--- src/rtl/tmds_pkg.sv ---
// Shared TMDS definitions for the receive path.
//
// Contents:
//   CTL_TOKEN_0..3   the four control-period tokens, in decoder bit order
//   align_state_e    word-aligner state (SEARCH, SETTLE, LOCKED)
//   SETTLE_CYCLES    cycles spent flushing the window pipeline after a slip
//   is_ctl_token()   true when a 10-bit word is one of the control tokens
//
// The TMDS decoder imports the same token constants.
package tmds_pkg;

  localparam logic [9:0] CTL_TOKEN_0 = 10'h0ab;
  localparam logic [9:0] CTL_TOKEN_1 = 10'h354;
  localparam logic [9:0] CTL_TOKEN_2 = 10'h0aa;
  localparam logic [9:0] CTL_TOKEN_3 = 10'h355;

  typedef enum logic [1:0] {
    ST_SEARCH = 2'd0,
    ST_SETTLE = 2'd1,
    ST_LOCKED = 2'd2
  } align_state_e;

  localparam int SETTLE_CYCLES = 3;

  function automatic logic is_ctl_token(input logic [9:0] word);
    return (word == CTL_TOKEN_0) || (word == CTL_TOKEN_1) ||
           (word == CTL_TOKEN_2) || (word == CTL_TOKEN_3);
  endfunction

endpackage

--- src/rtl/tmds_barrel10.sv ---
// Registered 20->10 bit window select for one TMDS channel.
//
// Ports:
//   i_clk       word clock
//   i_areset_n  asynchronous active-low reset
//   i_word      raw deserializer word, arbitrary framing
//   i_shift     window offset 0..9
//   o_word      re-framed word, two cycles after the first bits enter i_word
//
// The window is taken from {i_word, previous word}, so offset 0 returns the
// previous word unchanged and every offset has the same two-cycle latency.
module tmds_barrel10 (
  input  logic       i_clk,
  input  logic       i_areset_n,
  input  logic [9:0] i_word,
  input  logic [3:0] i_shift,
  output logic [9:0] o_word
);

  logic [9:0]  prev_q, prev_d;
  logic [9:0]  word_q, word_d;
  logic [19:0] cat;

  always_comb begin
    prev_d = i_word;
    cat    = {i_word, prev_q};
    // A right shift keeps the select in range for any 4-bit offset.
    word_d = 10'(cat >> i_shift);
  end

  // NOTE: flops use non-blocking assignments so every register samples the
  // pre-edge values; blocking here would let prev_q leak into word_q early.
  always_ff @(posedge i_clk or negedge i_areset_n) begin
    if (!i_areset_n) begin
      prev_q <= '0;
      word_q <= '0;
    end else begin
      prev_q <= prev_d;
      word_q <= word_d;
    end
  end

  assign o_word = word_q;

endmodule

--- src/rtl/tmds_word_align.sv ---
// Word-alignment controller for one HDMI/DVI receive channel.
//
// Re-frames the raw deserializer stream through a 0..9 bit window, hunts for
// a run of MIN_RUN consecutive control tokens at each offset, steps the offset
// after SEARCH_TIMEOUT words without one, and drops lock after LOSS_TIMEOUT
// words without a fresh qualifying run.
//
// Ports:
//   i_clk       word clock
//   i_areset_n  asynchronous active-low reset
//   i_word      raw 10-bit deserializer word
//   i_resync    one-cycle request: drop lock, restart search at current offset
//   o_word      re-framed word (2-cycle latency)
//   o_locked    alignment established
//   o_shift     current window offset 0..9
//   o_slip      one-cycle pulse when the offset advances
//   o_ctl       o_word is a control token
module tmds_word_align
  import tmds_pkg::*;
#(
  parameter int MIN_RUN        = 8,
  parameter int SEARCH_TIMEOUT = 4096,
  parameter int LOSS_TIMEOUT   = 16384
) (
  input  logic       i_clk,
  input  logic       i_areset_n,
  input  logic [9:0] i_word,
  input  logic       i_resync,
  output logic [9:0] o_word,
  output logic       o_locked,
  output logic [3:0] o_shift,
  output logic       o_slip,
  output logic       o_ctl
);

  // run_cnt saturates at MIN_RUN itself, so it needs one extra code point.
  localparam int RUN_W  = $clog2(MIN_RUN + 1);
  localparam int TMO_W  = $clog2(SEARCH_TIMEOUT);
  localparam int LOSS_W = $clog2(LOSS_TIMEOUT);

  localparam logic [RUN_W-1:0]  RUN_LAST    = RUN_W'(MIN_RUN - 1);
  localparam logic [RUN_W-1:0]  RUN_MAX     = RUN_W'(MIN_RUN);
  localparam logic [TMO_W-1:0]  TMO_LAST    = TMO_W'(SEARCH_TIMEOUT - 1);
  localparam logic [LOSS_W-1:0] LOSS_LAST   = LOSS_W'(LOSS_TIMEOUT - 1);
  localparam logic [1:0]        SETTLE_LAST = 2'(SETTLE_CYCLES - 1);

  align_state_e      state_q, state_d;
  logic [RUN_W-1:0]  run_cnt_q, run_cnt_d, run_adv;
  logic [TMO_W-1:0]  tmo_cnt_q, tmo_cnt_d;
  logic [LOSS_W-1:0] loss_cnt_q, loss_cnt_d;
  logic [1:0]        settle_cnt_q, settle_cnt_d;
  logic [3:0]        shift_q, shift_d;
  logic              locked_q, locked_d;
  logic              slip_q, slip_d;
  logic              ctl;
  logic              run_hit;

  tmds_barrel10 u_barrel (
    .i_clk      (i_clk),
    .i_areset_n (i_areset_n),
    .i_word     (i_word),
    .i_shift    (shift_q),
    .o_word     (o_word)
  );

  // Decoded straight from the registered window, so it changes on the same
  // edge as o_word.
  assign ctl     = is_ctl_token(o_word);
  assign run_hit = ctl && (run_cnt_q == RUN_LAST);

  // NOTE: every output of this block is given a default first; a path that
  // leaves one unassigned would infer a latch.
  always_comb begin
    state_d      = state_q;
    run_cnt_d    = run_cnt_q;
    tmo_cnt_d    = tmo_cnt_q;
    loss_cnt_d   = loss_cnt_q;
    settle_cnt_d = settle_cnt_q;
    shift_d      = shift_q;
    locked_d     = locked_q;
    slip_d       = 1'b0;

    if (!ctl)                  run_adv = '0;
    else if (run_cnt_q == RUN_MAX) run_adv = run_cnt_q;
    else                       run_adv = run_cnt_q + 1'b1;

    if (i_resync) begin
      state_d      = ST_SEARCH;
      locked_d     = 1'b0;
      tmo_cnt_d    = '0;
      run_cnt_d    = '0;
      loss_cnt_d   = '0;
      settle_cnt_d = '0;
    end else begin
      unique case (state_q)
        ST_SEARCH: begin
          run_cnt_d = run_adv;
          // Lock takes priority over a timeout landing in the same cycle.
          if (run_hit) begin
            state_d    = ST_LOCKED;
            locked_d   = 1'b1;
            loss_cnt_d = '0;
          end else if (tmo_cnt_q == TMO_LAST) begin
            shift_d      = (shift_q == 4'd9) ? 4'd0 : shift_q + 4'd1;
            slip_d       = 1'b1;
            tmo_cnt_d    = '0;
            run_cnt_d    = '0;
            settle_cnt_d = '0;
            state_d      = ST_SETTLE;
          end else begin
            tmo_cnt_d = tmo_cnt_q + 1'b1;
          end
        end
        ST_SETTLE: begin
          // Words still in flight were framed at the old offset; ignore them.
          run_cnt_d = '0;
          if (settle_cnt_q == SETTLE_LAST) begin
            settle_cnt_d = '0;
            tmo_cnt_d    = '0;
            state_d      = ST_SEARCH;
          end else begin
            settle_cnt_d = settle_cnt_q + 1'b1;
          end
        end
        ST_LOCKED: begin
          run_cnt_d = run_adv;
          if (run_hit) begin
            loss_cnt_d = '0;
          end else if (loss_cnt_q == LOSS_LAST) begin
            locked_d  = 1'b0;
            tmo_cnt_d = '0;
            state_d   = ST_SEARCH;
          end else begin
            loss_cnt_d = loss_cnt_q + 1'b1;
          end
        end
        default: state_d = ST_SEARCH;
      endcase
    end
  end

  always_ff @(posedge i_clk or negedge i_areset_n) begin
    if (!i_areset_n) begin
      state_q      <= ST_SEARCH;
      run_cnt_q    <= '0;
      tmo_cnt_q    <= '0;
      loss_cnt_q   <= '0;
      settle_cnt_q <= '0;
      shift_q      <= '0;
      locked_q     <= 1'b0;
      slip_q       <= 1'b0;
    end else begin
      state_q      <= state_d;
      run_cnt_q    <= run_cnt_d;
      tmo_cnt_q    <= tmo_cnt_d;
      loss_cnt_q   <= loss_cnt_d;
      settle_cnt_q <= settle_cnt_d;
      shift_q      <= shift_d;
      locked_q     <= locked_d;
      slip_q       <= slip_d;
    end
  end

  assign o_locked = locked_q;
  assign o_shift  = shift_q;
  assign o_slip   = slip_q;
  assign o_ctl    = ctl;

endmodule
--- config.mk ---
export PLATFORM = ihp-sg13g2
export DESIGN_NAME = tmds_word_align
export DESIGN_NICKNAME = d
export VERILOG_FILES = /design/src/rtl/tmds_pkg.sv /design/src/rtl/tmds_barrel10.sv /design/src/rtl/tmds_word_align.sv
export SDC_FILE = /design/constraint.sdc
export NUM_CORES = 1
export LEC_CHECK = 0
export BUFFER_PORTS_ARGS = -buffer_cell sg13g2_buf_2
export CAP_MARGIN = 15
export CELL_PAD_IN_SITES_DETAIL_PLACEMENT = 1
export CELL_PAD_IN_SITES_GLOBAL_PLACEMENT = 2
export CORE_MARGIN = 20
export CORE_UTILIZATION = 45
export CTS_BUF_LIST = sg13g2_buf_4 sg13g2_buf_8 sg13g2_buf_16
export DETAILED_ROUTE_END_ITERATION = 8
export GPL_TIMING_DRIVEN = 1
export HOLD_SLACK_MARGIN = 0.15
export PLACE_DENSITY_LB_ADDON = 0.1
export SETUP_SLACK_MARGIN = 0.3
export SLEW_MARGIN = 20
export SYNTH_ARGS = -nofsm -noshare
export SYNTH_HDL_FRONTEND = slang
export SYNTH_HIERARCHICAL = 1
export SYNTH_SLANG_ARGS = --single-unit
--- constraint.sdc ---
create_clock -name i_clk -period 2.6 [get_ports i_clk]
set_input_delay 0.13 -clock i_clk [delete_from_list [all_inputs] [get_ports i_clk]]
set_output_delay 0.13 -clock i_clk [all_outputs]
set_load 0.01 [all_outputs]
Word level (Yosys, flattened, before mapping)
Index checks and enable logic that the tools add are counted.
Widths: inputs -> output; s select.
Word-level totals
  bits in registers: 60
  bits of input ports: 13
Cells by class
  shifts and indexed selects: 1
  multiplexer cells: 40
  reductions and logical operators: 14
  $add $sub $neg: 5
  bitwise gates (word level): 2
  equal/unequal tests: 20
Operators with widths (count)
  $mux 12: 6
  $mux 14: 4
  $pmux 12 s3: 1
  $pmux 14 s2: 1
  $mux 4: 6
  $eq 10x10->1 const B: 2
  $eq 10x8->1 const B: 2
  $mux 2: 10
  $shr 20x4->10: 1
  $ne 3x3->1 const B: 6
  $add 14x1->14 const B: 1
  $eq 14x14->1 const B: 1
  $add 12x1->12 const B: 1
  $eq 12x12->1 const B: 1
  $pmux 4 s3: 1
  $reduce_and 4->1: 3
  $add 4x1->4 const B: 2
  $eq 4x4->1 const B: 2
  $mux 1: 8
  $ne 4x4->1 const B: 2
  $pmux 2 s3: 1
  $reduce_and 3->1: 2
  $reduce_bool 3->1: 2
  $reduce_and 5->1: 1
  other kinds (11): 15

Depth between registers and ports, before layout
Gate-level depths: netlist of the first run.
  depth in word-level cells: 9
  mapped depth: 7
  gate-level depth less buffers: 5

Modules after synthesis
Netlist of the first run, hierarchy kept.
Modules (own cells, without submodules)
  tmds_word_align: instances 1, cells each 329, area an instance 4648.1 sq um
  tmds_barrel10: instances 1, cells each 112, area an instance 2578.0 sq um

Worst setup path after synthesis of the first run
No wires, ideal clock.
  path kind: register to register
  from: reg run_cnt_q[0]
  to: reg tmo_cnt_q[11]
  path slack: 1423 ps
  buffers on the path: 1
  cell stages (with the launch flop): 7
  arrival: 1050 ps
  cells stage by stage: dfrbpq_1 nand3_1 nor4_2 a221oi_1 a21o_1 buf_4 o21ai_1
On the way
  cells in the longest elaborated chain, start to end: 4
RTL lines
  start: declaration: RTL line tmds_word_align.sv:48  | logic [RUN_W-1:0] run_cnt_q, run_cnt_d, run_adv;
  start signal: assignment: RTL line tmds_word_align.sv:154  | run_cnt_q <= run_cnt_d;
  $eq 4x3->1 *: RTL line tmds_word_align.sv:69  | assign run_hit = ctl && (run_cnt_q == RUN_LAST);
  $logic_and 1x1->1 *: RTL line tmds_word_align.sv:69
  $ne 3x3->1 (no source line)
  $reduce_and 5->1 (no source line) *
  end signal: assignment: RTL line tmds_word_align.sv:155  | tmo_cnt_q <= tmo_cnt_d;
  end: declaration: RTL line tmds_word_align.sv:49  | logic [TMO_W-1:0] tmo_cnt_q, tmo_cnt_d;
Every way passes the cells marked *; elsewhere a longest branch is shown, timed or not.
A chain may end at the register's enable or synchronous reset.

Worst setup path after layout of the first run
  from: reg run_cnt_q[0]
  to: reg loss_cnt_q[12]
On the way
  cells in the longest elaborated chain, start to end: 5
RTL lines
  $eq 4x3->1 *: RTL line tmds_word_align.sv:69
  $logic_and 1x1->1 *: RTL line tmds_word_align.sv:69
  $mux 14: RTL line tmds_word_align.sv:127  | if (run_hit) begin
  $pmux 14 s2: RTL line tmds_word_align.sv:95  | unique case (state_q)
  $mux 14: RTL line tmds_word_align.sv:87  | if (i_resync) begin
  end signal: assignment: RTL line tmds_word_align.sv:156  | loss_cnt_q <= loss_cnt_d;
  end: declaration: RTL line tmds_word_align.sv:50  | logic [LOSS_W-1:0] loss_cnt_q, loss_cnt_d;
Marks and branches as above.

==> results_dict.tcl, run 1 <==
set metrics [dict create \
    htreeDepth 4 \
    crit_family "compound AO/OA/AOI/OAI gates" \
    intPower_uw 2270 \
    yosysWarningCount 4 \
    slowest_stage "a22oi_1" \
    drc 0 \
    grtUsagemetal3 0.119 \
    crit_path_start_kind "flip-flop" \
    worstRegToRegCells 6 \
    max_stage_delay_ns 0.30 \
    rr_startpoint "run_cnt_q[0]" \
    post_drt_wl_per_cell_um 30.0 \
    swShare 0.161 \
    busiest_layer "Metal2" \
    slew_headroom 0.748 \
    power_frac_comb 0.047 \
    crit_chain "nand3_1 > nor4_2 > a22oi_1 > buf_1 > a21o_1 > a221oi_1" \
    tns_ns 0 \
    worstSetupStartpoint "run_cnt_q[0]" \
    cts_resized 0 \
    vias_per_cell 6.90 \
    hold_violations 0 \
    port-buffer-count 29 \
    end_kind "flip-flop" \
    die_w_um 167 \
    drv_fanout 1 \
    p_per_area_nw_per_um2 321 \
    hold_depth 2 \
    core_area_um2 15300 \
    multiInputGateArea_um2 3800 \
    postSynthAreaPerCell_um2 16.4 \
    use_metal2 0.206 \
    synth_top_area_frac 0.407 \
    min_path_type "in -> reg" \
    fmax_mhz 614 \
    final.min_clock_period_ns 1.63 \
    io_pins 30 \
    path_clk_slew_ns 0.03 \
    num_vias 3587 \
    cap_violations 0 \
    grt_overflow 0 \
    cp.arrival_ns 1.94 \
    yosys.area.top_type "dfrbpq_1" \
    r2r_setup_slack_ns 0.97 \
    area_growth_syn_to_layout_pct 17.0 \
    synth.area.top_cells "dfrbpq_1 (41%), mux4_1 (9.5%), a21oi_1 (4.4%), nand2_1 (3.7%), nand3_1 (3.4%)" \
    period_share 0.627 \
    r2r-end "loss_cnt_q[12]" \
    cts-buffers-inserted 17 \
    leakage_uw 0.426 \
    min_from "i_word[6]" \
    final_cell_mix "dfrbpq_1 (60), buf_1 (41), nand2_1 (37), a21oi_1 (35), nor2_1 (31)" \
    dieArea_um2 27800 \
    grt_pass1_wl_um 25100 \
    peakVddDrop_uv 5180 \
    nFillCells 1017 \
    critPathKind "reg -> reg" \
    clock_latency_ns 0.46 \
    grt_util_all_layers 0.0787 \
    finish.utilization 0.554 \
    syn_nets 454 \
    synth-seq-cells 60 \
    ys_seq_area_frac 0.407 \
    totalWireLength_um 15600 \
    clock-skew-final_ns 0.00304 \
    dieHeight_um 167 \
    grt_util_metal4 0 \
    p_sw_uw 436 \
    slew_viol_final 0 \
    root_buffer "buf_4" \
    ant_nets 0 \
    grt_pass1_vias 3810 \
    rows 32 \
    antenna_found_initial 0 \
    initial_core_util 0.473 \
    drt_pass1_iterations 4 \
    clockPowerShare 0.478 \
    violations "fanout limit" \
    seq_power_share 0.475 \
    final_common_cell "dfrbpq_1" \
    taps 0 \
    cts_max_path_buffers 2 \
    regArea_um2 2940 \
    setup_violations 0 \
    tightest_slew_ns 0.632 \
    path_buf_inv 1 \
    critPathMaxFanout 7 \
    netlist_area_um2 7230 \
    gp_congestion 0.523 \
    yosysUniqueCellTypes 33 \
    drtIter0Drc 140 \
    drive_above_1_share 0.106 \
    hold_end "u_barrel/prev_q[6]" \
    fin_nets 531 \
    rsz0062_at_grt "no" \
    hpwl_um 11300 \
    diodes 0 \
    cts_tree "built" \
    synthCells 441 \
    outcome "finished with violations" \
    required_ns 2.91 \
    grt_max_degree 17 \
    cts_num_sinks 60 \
]
[area by class of cell]
class	count	share of cell area
sequential	60	0.348
clock buffer	17	0.0876
clock inverter	4	0.00258
inverter	26	0.0167
timing repair buffer	86	0.0964
multi-input combinational	327	0.449
[power groups by stage]
stage               registers (µW)  logic [µW]  clock network (µW)
floorplan                     1300        60.0                   0
global placement              1300         109                   0
detailed placement            1300         112                   0
CTS                           1290         127                1320
global route                  1290         140                1370
finish                        1290         127                1290
[worst register-to-register path, delay by kind of cell (launching register included)]
family                 cells  stage delay (ns)
buffers and inverters      1             0.19
and+or+nand+nor            2             0.49
DFF                        1             0.23
AOI/OAI and AO/OA          3             0.57
[synthesized netlist by cell type]
| master | n |
|---|---|
| buf_16 | 1 |
| a21oi_1 | 35 |
| or3_1 | 4 |
| a21o_1 | 8 |
| nand3_1 | 27 |
| nand4_1 | 16 |
| nor3_1 | 15 |
| nand2b_1 | 14 |
| mux4_1 | 18 |
| nand2_1 | 37 |
| or2_1 | 4 |
| nor3_2 | 1 |
| mux2_1 | 13 |
| o21ai_1 | 26 |
| or4_1 | 4 |
| a221oi_1 | 7 |
| nand3b_1 | 2 |
| buf_1 | 14 |
| nor2b_1 | 18 |
| mux2_2 | 5 |
| nor4_1 | 2 |
| nor4_2 | 2 |
| and3_1 | 3 |
| inv_1 | 26 |
| and4_1 | 5 |
| and2_1 | 10 |
| xnor2_1 | 2 |
| buf_2 | 4 |
| a22oi_1 | 18 |
| buf_8 | 4 |
| nor2_1 | 31 |
| buf_4 | 5 |
| dfrbpq_1 | 60 |
[through the flow]
stage / setup slack [ns] / std cells / area [µm²] / total power [µW] / hold WS [ns]
3_5_place_dp: 0.976 / 484 / 7450 / 1410 / 0.246
3_3_place_gp: 1.02 / 484 / 7450 / 1410 / 0.241
4_1_cts: 0.963 / 520 / 8450 / 2740 / 0.174
5_1_grt: 0.804 / 520 / 8450 / 2800 / 0.174
2_1_floorplan: 1.42 / 441 / 7230 / 1360 / 0.162
6_report: 0.971 / 520 / 8450 / 2710 / 0.195
[cells by family (layout without fill, tap and decap cells)]
family                 after synthesis  after routing  share of synthesized area
AO/OA/AOI/OAI                       94             94                      0.132
XOR/XNOR                             2              2                    0.00402
buffers and inverters               54            133                     0.0680
flip-flops                          60             60                      0.407
multiplexers                        36             36                      0.141
AND/OR/NAND/NOR                    195            195                      0.248
[layer usage]
| layer | vias to the layer above | routed length [µm] |
|---|---|---|
| Metal4 | 0 | 409 |
| Metal3 | 77 | 6600 |
| Metal1 | 1827 | - |
| Metal2 | 1683 | 8570 |
| Metal5 | - | 0 |
[state kept, by name, summed over array words and instances, names as in the netlist]
register,flops
loss_cnt_q,14
tmo_cnt_q,12
u_barrel/o_word,10
u_barrel/prev_q,10
o_shift,4
run_cnt_q,4
settle_cnt_q,2
state_q,2
o_locked,1
o_slip,1
[repair_timing]
| item | in CTS | in global routing |
|---|---|---|
| hold endpoints to repair | 38 | 0 |
| setup buffers | 0 | 0 |
| hold buffers | 15 | 0 |
[worst max path at each step]
stage | end | slack (ns) | cells past startpoint
2_1_floorplan | tmo_cnt_q[11] | 1.42 | 6
3_3_place_gp | tmo_cnt_q[10] | 1.02 | 6
3_5_place_dp | tmo_cnt_q[11] | 0.98 | 6
4_1_cts | tmo_cnt_q[10] | 0.96 | 6
5_1_grt | tmo_cnt_q[6] | 0.80 | 6
6_report | loss_cnt_q[12] | 0.97 | 6
No activity file was read; power rests on OpenSTA's default activity.
==> run 2: changes to the inputs <==
--- a/config.mk
+++ b/config.mk
@@ -5,12 +5,13 @@
 export SDC_FILE = /design/constraint.sdc
 export NUM_CORES = 1
 export LEC_CHECK = 0
+export ABC_AREA = 1
 export BUFFER_PORTS_ARGS = -buffer_cell sg13g2_buf_2
 export CAP_MARGIN = 15
 export CELL_PAD_IN_SITES_DETAIL_PLACEMENT = 1
 export CELL_PAD_IN_SITES_GLOBAL_PLACEMENT = 2
 export CORE_MARGIN = 20
-export CORE_UTILIZATION = 45
+export CORE_UTILIZATION = 38
 export CTS_BUF_LIST = sg13g2_buf_4 sg13g2_buf_8 sg13g2_buf_16
 export DETAILED_ROUTE_END_ITERATION = 8
 export GPL_TIMING_DRIVEN = 1
==> constraint.sdc (replaced) <==
create_clock -name i_clk -period 1.63 [get_ports i_clk]
set_input_delay 0.0815 -clock i_clk [delete_from_list [all_inputs] [get_ports i_clk]]
set_output_delay 0.0815 -clock i_clk [all_outputs]
set_load 0.01 [all_outputs]
==> run 2 against run 1 <==
Effect of this change:
- via count increased by 1.5%
- register-to-register slack got worse by 0.92 ns
- the flow still finishes with violations (fanout limit)
- worst hold slack improved by 0.032 ns
- critical endpoint is now loss_cnt_q[9]
- area after synthesis decreased by 9.6%
- die area increased by 5.3%
- sequential power increased by 57%
- critical path depth increased by 9
==> results_dict.tcl, run 2 <==
set metrics [dict create \
    outcome "finished with violations" \
    violations "fanout limit" \
    worstRegToRegCells 15 \
    taps 0 \
    yosys.area.top_type "dfrbpq_1" \
    yosysUniqueCellTypes 28 \
    required_ns 1.95 \
    cts_max_path_buffers 2 \
    io_pins 30 \
    totalWireLength_um 15600 \
    final_area_um2 8790 \
    crit_path_start_kind "flip-flop" \
    netlist_area_um2 6530 \
    grt_overflow 0 \
    port-buffer-count 29 \
    num_vias 3642 \
    path_clk_slew_ns 0.04 \
    worstSetupStartpoint "loss_cnt_q[1]" \
    placed_area_um2 6870 \
    crit_chain "nand3_1 > nor3_2 > nand4_1 > buf_1 > buf_2 > buf_2 > buf_2 > buf_2 > buf_2 > buf_8 > nor2_2 > inv_2 > nand2_2 > nand3_1 > o21ai_1" \
    core_area_um2 16300 \
    cap_violations 0 \
    cp.arrival_ns 1.89 \
    clockPowerShare 0.493 \
    grt_util_all_layers 0.0737 \
    p_sw_uw 706 \
    drc 0 \
    ant_nets 0 \
    finish.utilization 0.540 \
    min_path_type "in -> async" \
    hold_violations 0 \
    slew_viol_final 0 \
    setup_violations 0 \
    tightest_slew_ns 0.325 \
    diodes 0 \
    final_cell_mix "nand2_1 (107), buf_1 (69), nand3_1 (66), inv_1 (55), dfrbpq_1 (54)" \
    vias_per_cell 5.70 \
    period_share 0.966 \
    postSynthAreaPerCell_um2 13.8 \
    cts_num_sinks 60 \
    clock_latency_ns 0.45 \
    synth-seq-cells 60 \
    rsz0062_at_grt "yes" \
    clock-skew-final_ns 0.00867 \
    slew_headroom 0.871 \
    grt_pass1_wl_um 24200 \
    cts_tree "built" \
    power.total_uw 4320 \
    fmax_mhz 635 \
    initial_core_util 0.401 \
    cp-endpoint "loss_cnt_q[9]" \
    drtIter0Drc 98 \
    max_stage_delay_ns 0.19 \
    seq_power_share 0.468 \
    post_drt_wl_per_cell_um 24.4 \
    leakage_uw 0.462 \
    synthCells 475 \
    yosysMostFrequentCell "nand2_1" \
    critPathKind "reg -> reg" \
    dieArea_um2 29300 \
    rows 33 \
    grt_max_degree 17 \
    die_w_um 171 \
    largest_reg_flops 14 \
    cts-buffers-inserted 17 \
    cp.depth 15 \
    synthFlopType "dfrbpq_1" \
    area_growth_syn_to_layout_pct 34.5 \
    drv_fanout 1 \
    rr_startpoint "loss_cnt_q[1]" \
    intPower_uw 3610 \
    reg_top3 "loss_cnt_q (14), tmo_cnt_q (12)" \
    power_frac_comb 0.039 \
    synth.area.top_cells "dfrbpq_1 (45%), nand2_1 (15%), nand3_1 (9.2%), nor2_1 (4.7%), inv_1 (3.6%)" \
    dieHeight_um 171 \
    hpwl_um 10400 \
    synth_common_cells "nand2_1 (132), nand3_1 (66), dfrbpq_1 (60)" \
    top_register "loss_cnt_q" \
    drt_pass1_iterations 4 \
    root_buffer "buf_4" \
    drive_above_1_share 0.214 \
    peakVddDrop_uv 8960 \
    end_kind "flip-flop" \
    final.min_clock_period_ns 1.57 \
    syn_nets 488 \
    path_buf_inv 8 \
    r2r-end "loss_cnt_q[9]" \
    crit_family "buffers and inverters" \
    cp_common_cell "buf_2" \
    slowest_stage "dfrbpq_2" \
    critPathMaxFanout 2 \
    fin_nets 639 \
    htreeDepth 4 \
    swShare 0.164 \
    ys_seq_area_frac 0.450 \
    final_common_cell "nand2_1" \
    gp_congestion 0.481 \
    synth_top_area_frac 0.450 \
    yosysWarningCount 4 \
    grt_pass1_vias 3855 \
    antenna_found_initial 0 \
    p_per_area_nw_per_um2 491 \
    r2r_setup_slack_ns 0.06 \
]
==> run 2: cell count changes after synthesis, moves of 7 or more <==
cell / before / now
mux4_1: 18 / 0
mux2_1: 13 / 0
and2_1: 10 / 0
buf_1: 14 / 4
nand3_1: 27 / 66
a221oi_1: 7 / 0
a21o_1: 8 / 1
nor2b_1: 18 / 7
nor2_1: 31 / 42
a22oi_1: 18 / 1
a21oi_1: 35 / 11
inv_1: 26 / 43
nand2_1: 37 / 132
==> run 2: cell type report <==
| class | instances | area [µm²] |
|---|---|---|
| clock buffers | 17 | 740 |
| flip-flops and latches | 60 | 2950 |
| fillers | 1163 | 7500 |
| repair buffers | 149 | 1550 |
| multi-input cells | 353 | 3190 |
| clock inverters | 15 | 81.6 |
| inverters | 45 | 272 |
==> run 2: routing by layer <==
| layer | GRT usage | routed length [µm] | share of wire | up-vias |
|---|---|---|---|---|
| Metal1 | - | - | - | 1922 |
| Metal3 | 0.110 | 6460 | 0.41 | 52 |
| Metal2 | 0.194 | 8840 | 0.57 | 1665 |
| Metal5 | 0 | 12 | 0.00077 | - |
| Metal4 | 0.00110 | 266 | 0.017 | 3 |
==> run 2: cells by family after synthesis <==
logic type             after synthesis  synth area share
AO/OA/AOI/OAI                       38            0.0536
buffers and inverters               62            0.0875
flip-flops                          60             0.450
XOR/XNOR                             7            0.0156
AND/OR/NAND/NOR                    308             0.393
==> run 2: power groups by stage <==
stage	Clock [µW]	Combinational, µW	Sequential (µW)
after floorplan	0	55.5	2040
after global placement	0	123	2040
after detailed placement	0	124	2040
after CTS	2170	164	2020
after global routing	2250	186	2020
final	2130	167	2020
==> run 2: stage by stage <==
step / std cells / setup slack [ns] / setup TNS (ns) / hold WS, ns
2_1_floorplan: 475 / 0.165 / 0 / 0.114
3_3_place_gp: 532 / 0.0385 / 0 / 0.186
3_5_place_dp: 532 / 0.0233 / 0 / 0.189
4_1_cts: 625 / 0.120 / 0 / 0.227
5_1_grt: 639 / -0.0460 / -0.278 / 0.220
6_report: 639 / 0.0558 / 0 / 0.226
==> run 2: repair_timing <==
action / 4_1_cts / 5_1_grt
resized for setup: 29 / 43
setup buffers: 39 / 14
hold buffers: 22 / 0
hold endpoints to repair: 76 / 0
cloned: 0 / 0
pin swaps: 14 / 17
setup endpoints to repair: 38 / 43
==> run 2: how the worst min path moves through the flow <==
stage,cells after the start,endpoint
floorplan,0,u_barrel/prev_q[0]
global placement,1,u_barrel/prev_q[5]
detailed placement,1,u_barrel/prev_q[3]
CTS,2,tmo_cnt_q[11]
global route,2,tmo_cnt_q[11]
finish,2,tmo_cnt_q[11]
==> run 3: changes to the inputs <==
--- a/config.mk
+++ b/config.mk
@@ -5,13 +5,12 @@
 export SDC_FILE = /design/constraint.sdc
 export NUM_CORES = 1
 export LEC_CHECK = 0
-export ABC_AREA = 1
 export BUFFER_PORTS_ARGS = -buffer_cell sg13g2_buf_2
 export CAP_MARGIN = 15
 export CELL_PAD_IN_SITES_DETAIL_PLACEMENT = 1
 export CELL_PAD_IN_SITES_GLOBAL_PLACEMENT = 2
 export CORE_MARGIN = 20
-export CORE_UTILIZATION = 38
+export CORE_UTILIZATION = 41
 export CTS_BUF_LIST = sg13g2_buf_4 sg13g2_buf_8 sg13g2_buf_16
 export DETAILED_ROUTE_END_ITERATION = 8
 export GPL_TIMING_DRIVEN = 1
==> run 3 against run 2 <==
Effect of this change:
- non-clock buffer count is 6 lower
- critical endpoint is now o_shift[0]
- utilization is 0.27 points lower
- the flow still finishes with violations (fanout limit)
- sequential cell count stayed put
- highest routed layer is now Metal4
- via count is 6.5% higher
- register-to-register slack better by 0.25 ns
- power is 0.75% higher
- cell count is 9.7% lower
- fmax is 18% higher
==> results_dict.tcl, run 3 (same netlist as run 1, synthesis figures left out) <==
set metrics [dict create \
    ant_nets 0 \
    path_clk_slew_ns 0.04 \
    placed_area_um2 7560 \
    drive_above_1_share 0.159 \
    multiInputGateArea_um2 3850 \
    outcome "finished with violations" \
    hold_end "u_barrel/prev_q[4]" \
    cts-buffers-inserted 17 \
    cp.arrival_ns 1.67 \
    cts_num_sinks 60 \
    root_buffer "buf_4" \
    rows 34 \
    grt_util_all_layers 0.0787 \
    die_w_um 173 \
    grt_overflow 0 \
    grt_pass1_vias 3938 \
    setup_violations 0 \
    rr_startpoint "run_cnt_q[0]" \
    swShare 0.162 \
    peakVddDrop_uv 8760 \
    finish.utilization 0.537 \
    gp_congestion 0.517 \
    top_register "loss_cnt_q" \
    core_area_um2 17000 \
    tightest_slew_ns 0.331 \
    fmax_mhz 752 \
    final_cell_mix "buf_1 (69), dfrbpq_1 (56), buf_2 (41), nand2_1 (36), a21oi_1 (33)" \
    io_pins 30 \
    critPathMaxFanout 6 \
    power.total_uw 4350 \
    port-buffer-count 29 \
    taps 0 \
    end_kind "flip-flop" \
    num_vias 3879 \
    dieHeight_um 173 \
    area_growth_syn_to_layout_pct 26.5 \
    nFillCells 1124 \
    p_per_area_nw_per_um2 476 \
    dieArea_um2 29800 \
    drv_fanout 1 \
    cap_violations 0 \
    reg_top3 "loss_cnt_q (14), tmo_cnt_q (12)" \
    crit_path_start_kind "flip-flop" \
    clockPowerShare 0.475 \
    clock_latency_ns 0.46 \
    fin_nets 588 \
    period_share 0.815 \
    required_ns 1.97 \
    grt_pass1_wl_um 26300 \
    seq_power_share 0.473 \
    initial_core_util 0.424 \
    tns_ns 0 \
    min_from "i_word[4]" \
    slew_headroom 0.868 \
    slew_viol_final 0 \
    hold_violations 0 \
    min_path_type "in -> reg" \
    drc 0 \
    antenna_found_initial 0 \
    htreeDepth 4 \
    intPower_uw 3650 \
    r2r-end "o_shift[0]" \
    hpwl_um 11900 \
    cts_tree "built" \
    grt_max_degree 17 \
    r2r_setup_slack_ns 0.30 \
    violations "fanout limit" \
    critPathKind "reg -> reg" \
    p_sw_uw 703 \
    drt_pass1_iterations 4 \
    final_common_cell "buf_1" \
    power_frac_comb 0.052 \
    totalWireLength_um 16900 \
    regArea_um2 2950 \
    vias_per_cell 6.72 \
    leakage_uw 0.502 \
    post_drt_wl_per_cell_um 29.4 \
    drtIter0Drc 148 \
    worstRegToRegCells 10 \
    hold_depth 2 \
    cts_max_path_buffers 2 \
    final_area_um2 9140 \
    clock-skew-final_ns 0.00670 \
    final.min_clock_period_ns 1.33 \
    diodes 0 \
    rsz0062_at_grt "yes" \
    largest_reg_flops 14 \
]
-- run 3: cell types whose count changed in the layout (fill, tap and decap cells not counted), moves of 7 or more --
cell | previous run | this run
nand2_2 | 30 | 1
mux2_1 | 0 | 13
inv_1 | 55 | 30
nand2_1 | 107 | 36
mux4_1 | 0 | 18
nand3_1 | 66 | 27
a221oi_1 | 0 | 7
a22oi_1 | 1 | 18
nor2_1 | 37 | 30
buf_2 | 49 | 41
a21oi_1 | 9 | 33
nor2b_1 | 5 | 18
and2_1 | 0 | 10
-- run 3: per-stage QoR --
stage	cells	setup WS, ns	hold WS, ns
2_1_floorplan	441	0.453	0.114
3_3_place_gp	499	0.174	0.195
3_5_place_dp	499	0.0876	0.197
4_1_cts	557	0.288	0.156
5_1_grt	577	0.197	0.161
6_report	577	0.301	0.177
-- run 3: worst max path at each step --
stage               endpoint  cells after the start               start
3_5_place_dp   loss_cnt_q[5]                      7        run_cnt_q[0]
3_3_place_gp        o_locked                      6        run_cnt_q[0]
2_1_floorplan  tmo_cnt_q[11]                      6        run_cnt_q[0]
4_1_cts        loss_cnt_q[8]                      5       loss_cnt_q[0]
5_1_grt                o_ctl                      5  u_barrel/o_word[2]
6_report          o_shift[0]                     10        run_cnt_q[0]
-- run 3: power groups by stage --
stage	clock [µW]	sequential, µW	combinational [µW]
2_1_floorplan	0	2070	95.6
3_3_place_gp	0	2070	177
3_5_place_dp	0	2080	181
4_1_cts	2100	2060	215
5_1_grt	2180	2060	246
6_report	2070	2060	226
-- run 3: worst max-delay path, stage by stage (launching register included) --
cell and delay (ns):
dfrbpq_2 0.20, nand3_1 0.09, buf_4 0.09, buf_1 0.07, nor3_2 0.17, buf_1 0.12
a221oi_1 0.08, buf_4 0.14, buf_8 0.09, and2_1 0.08, xnor2_1 0.09
-- run 3: repair_timing --
action                                  4_1_cts  5_1_grt
endpoints found under the setup margin       33       38
hold buffers                                 21        0
setup buffers                                16       20
pin swaps                                     6       14
gates resized for setup                      10       28
hold endpoints to repair                     53        0
-- run 3: area by class of cell --
| cell class | instances | area share |
|---|---|---|
| inverter | 26 | 0.0155 |
| clock inverter | 4 | 0.00238 |
| clock buffer | 17 | 0.0810 |
| sequential | 60 | 0.322 |
| multi-input combinational | 327 | 0.421 |
| timing repair buffer | 143 | 0.158 |
-- run 3: routing by layer --
metal,wire length (µm),up-vias,track usage
Metal5,0,-,0
Metal4,452,0,0.000309
Metal3,7000,79,0.119
Metal2,9490,1861,0.206
Metal1,-,1939,-
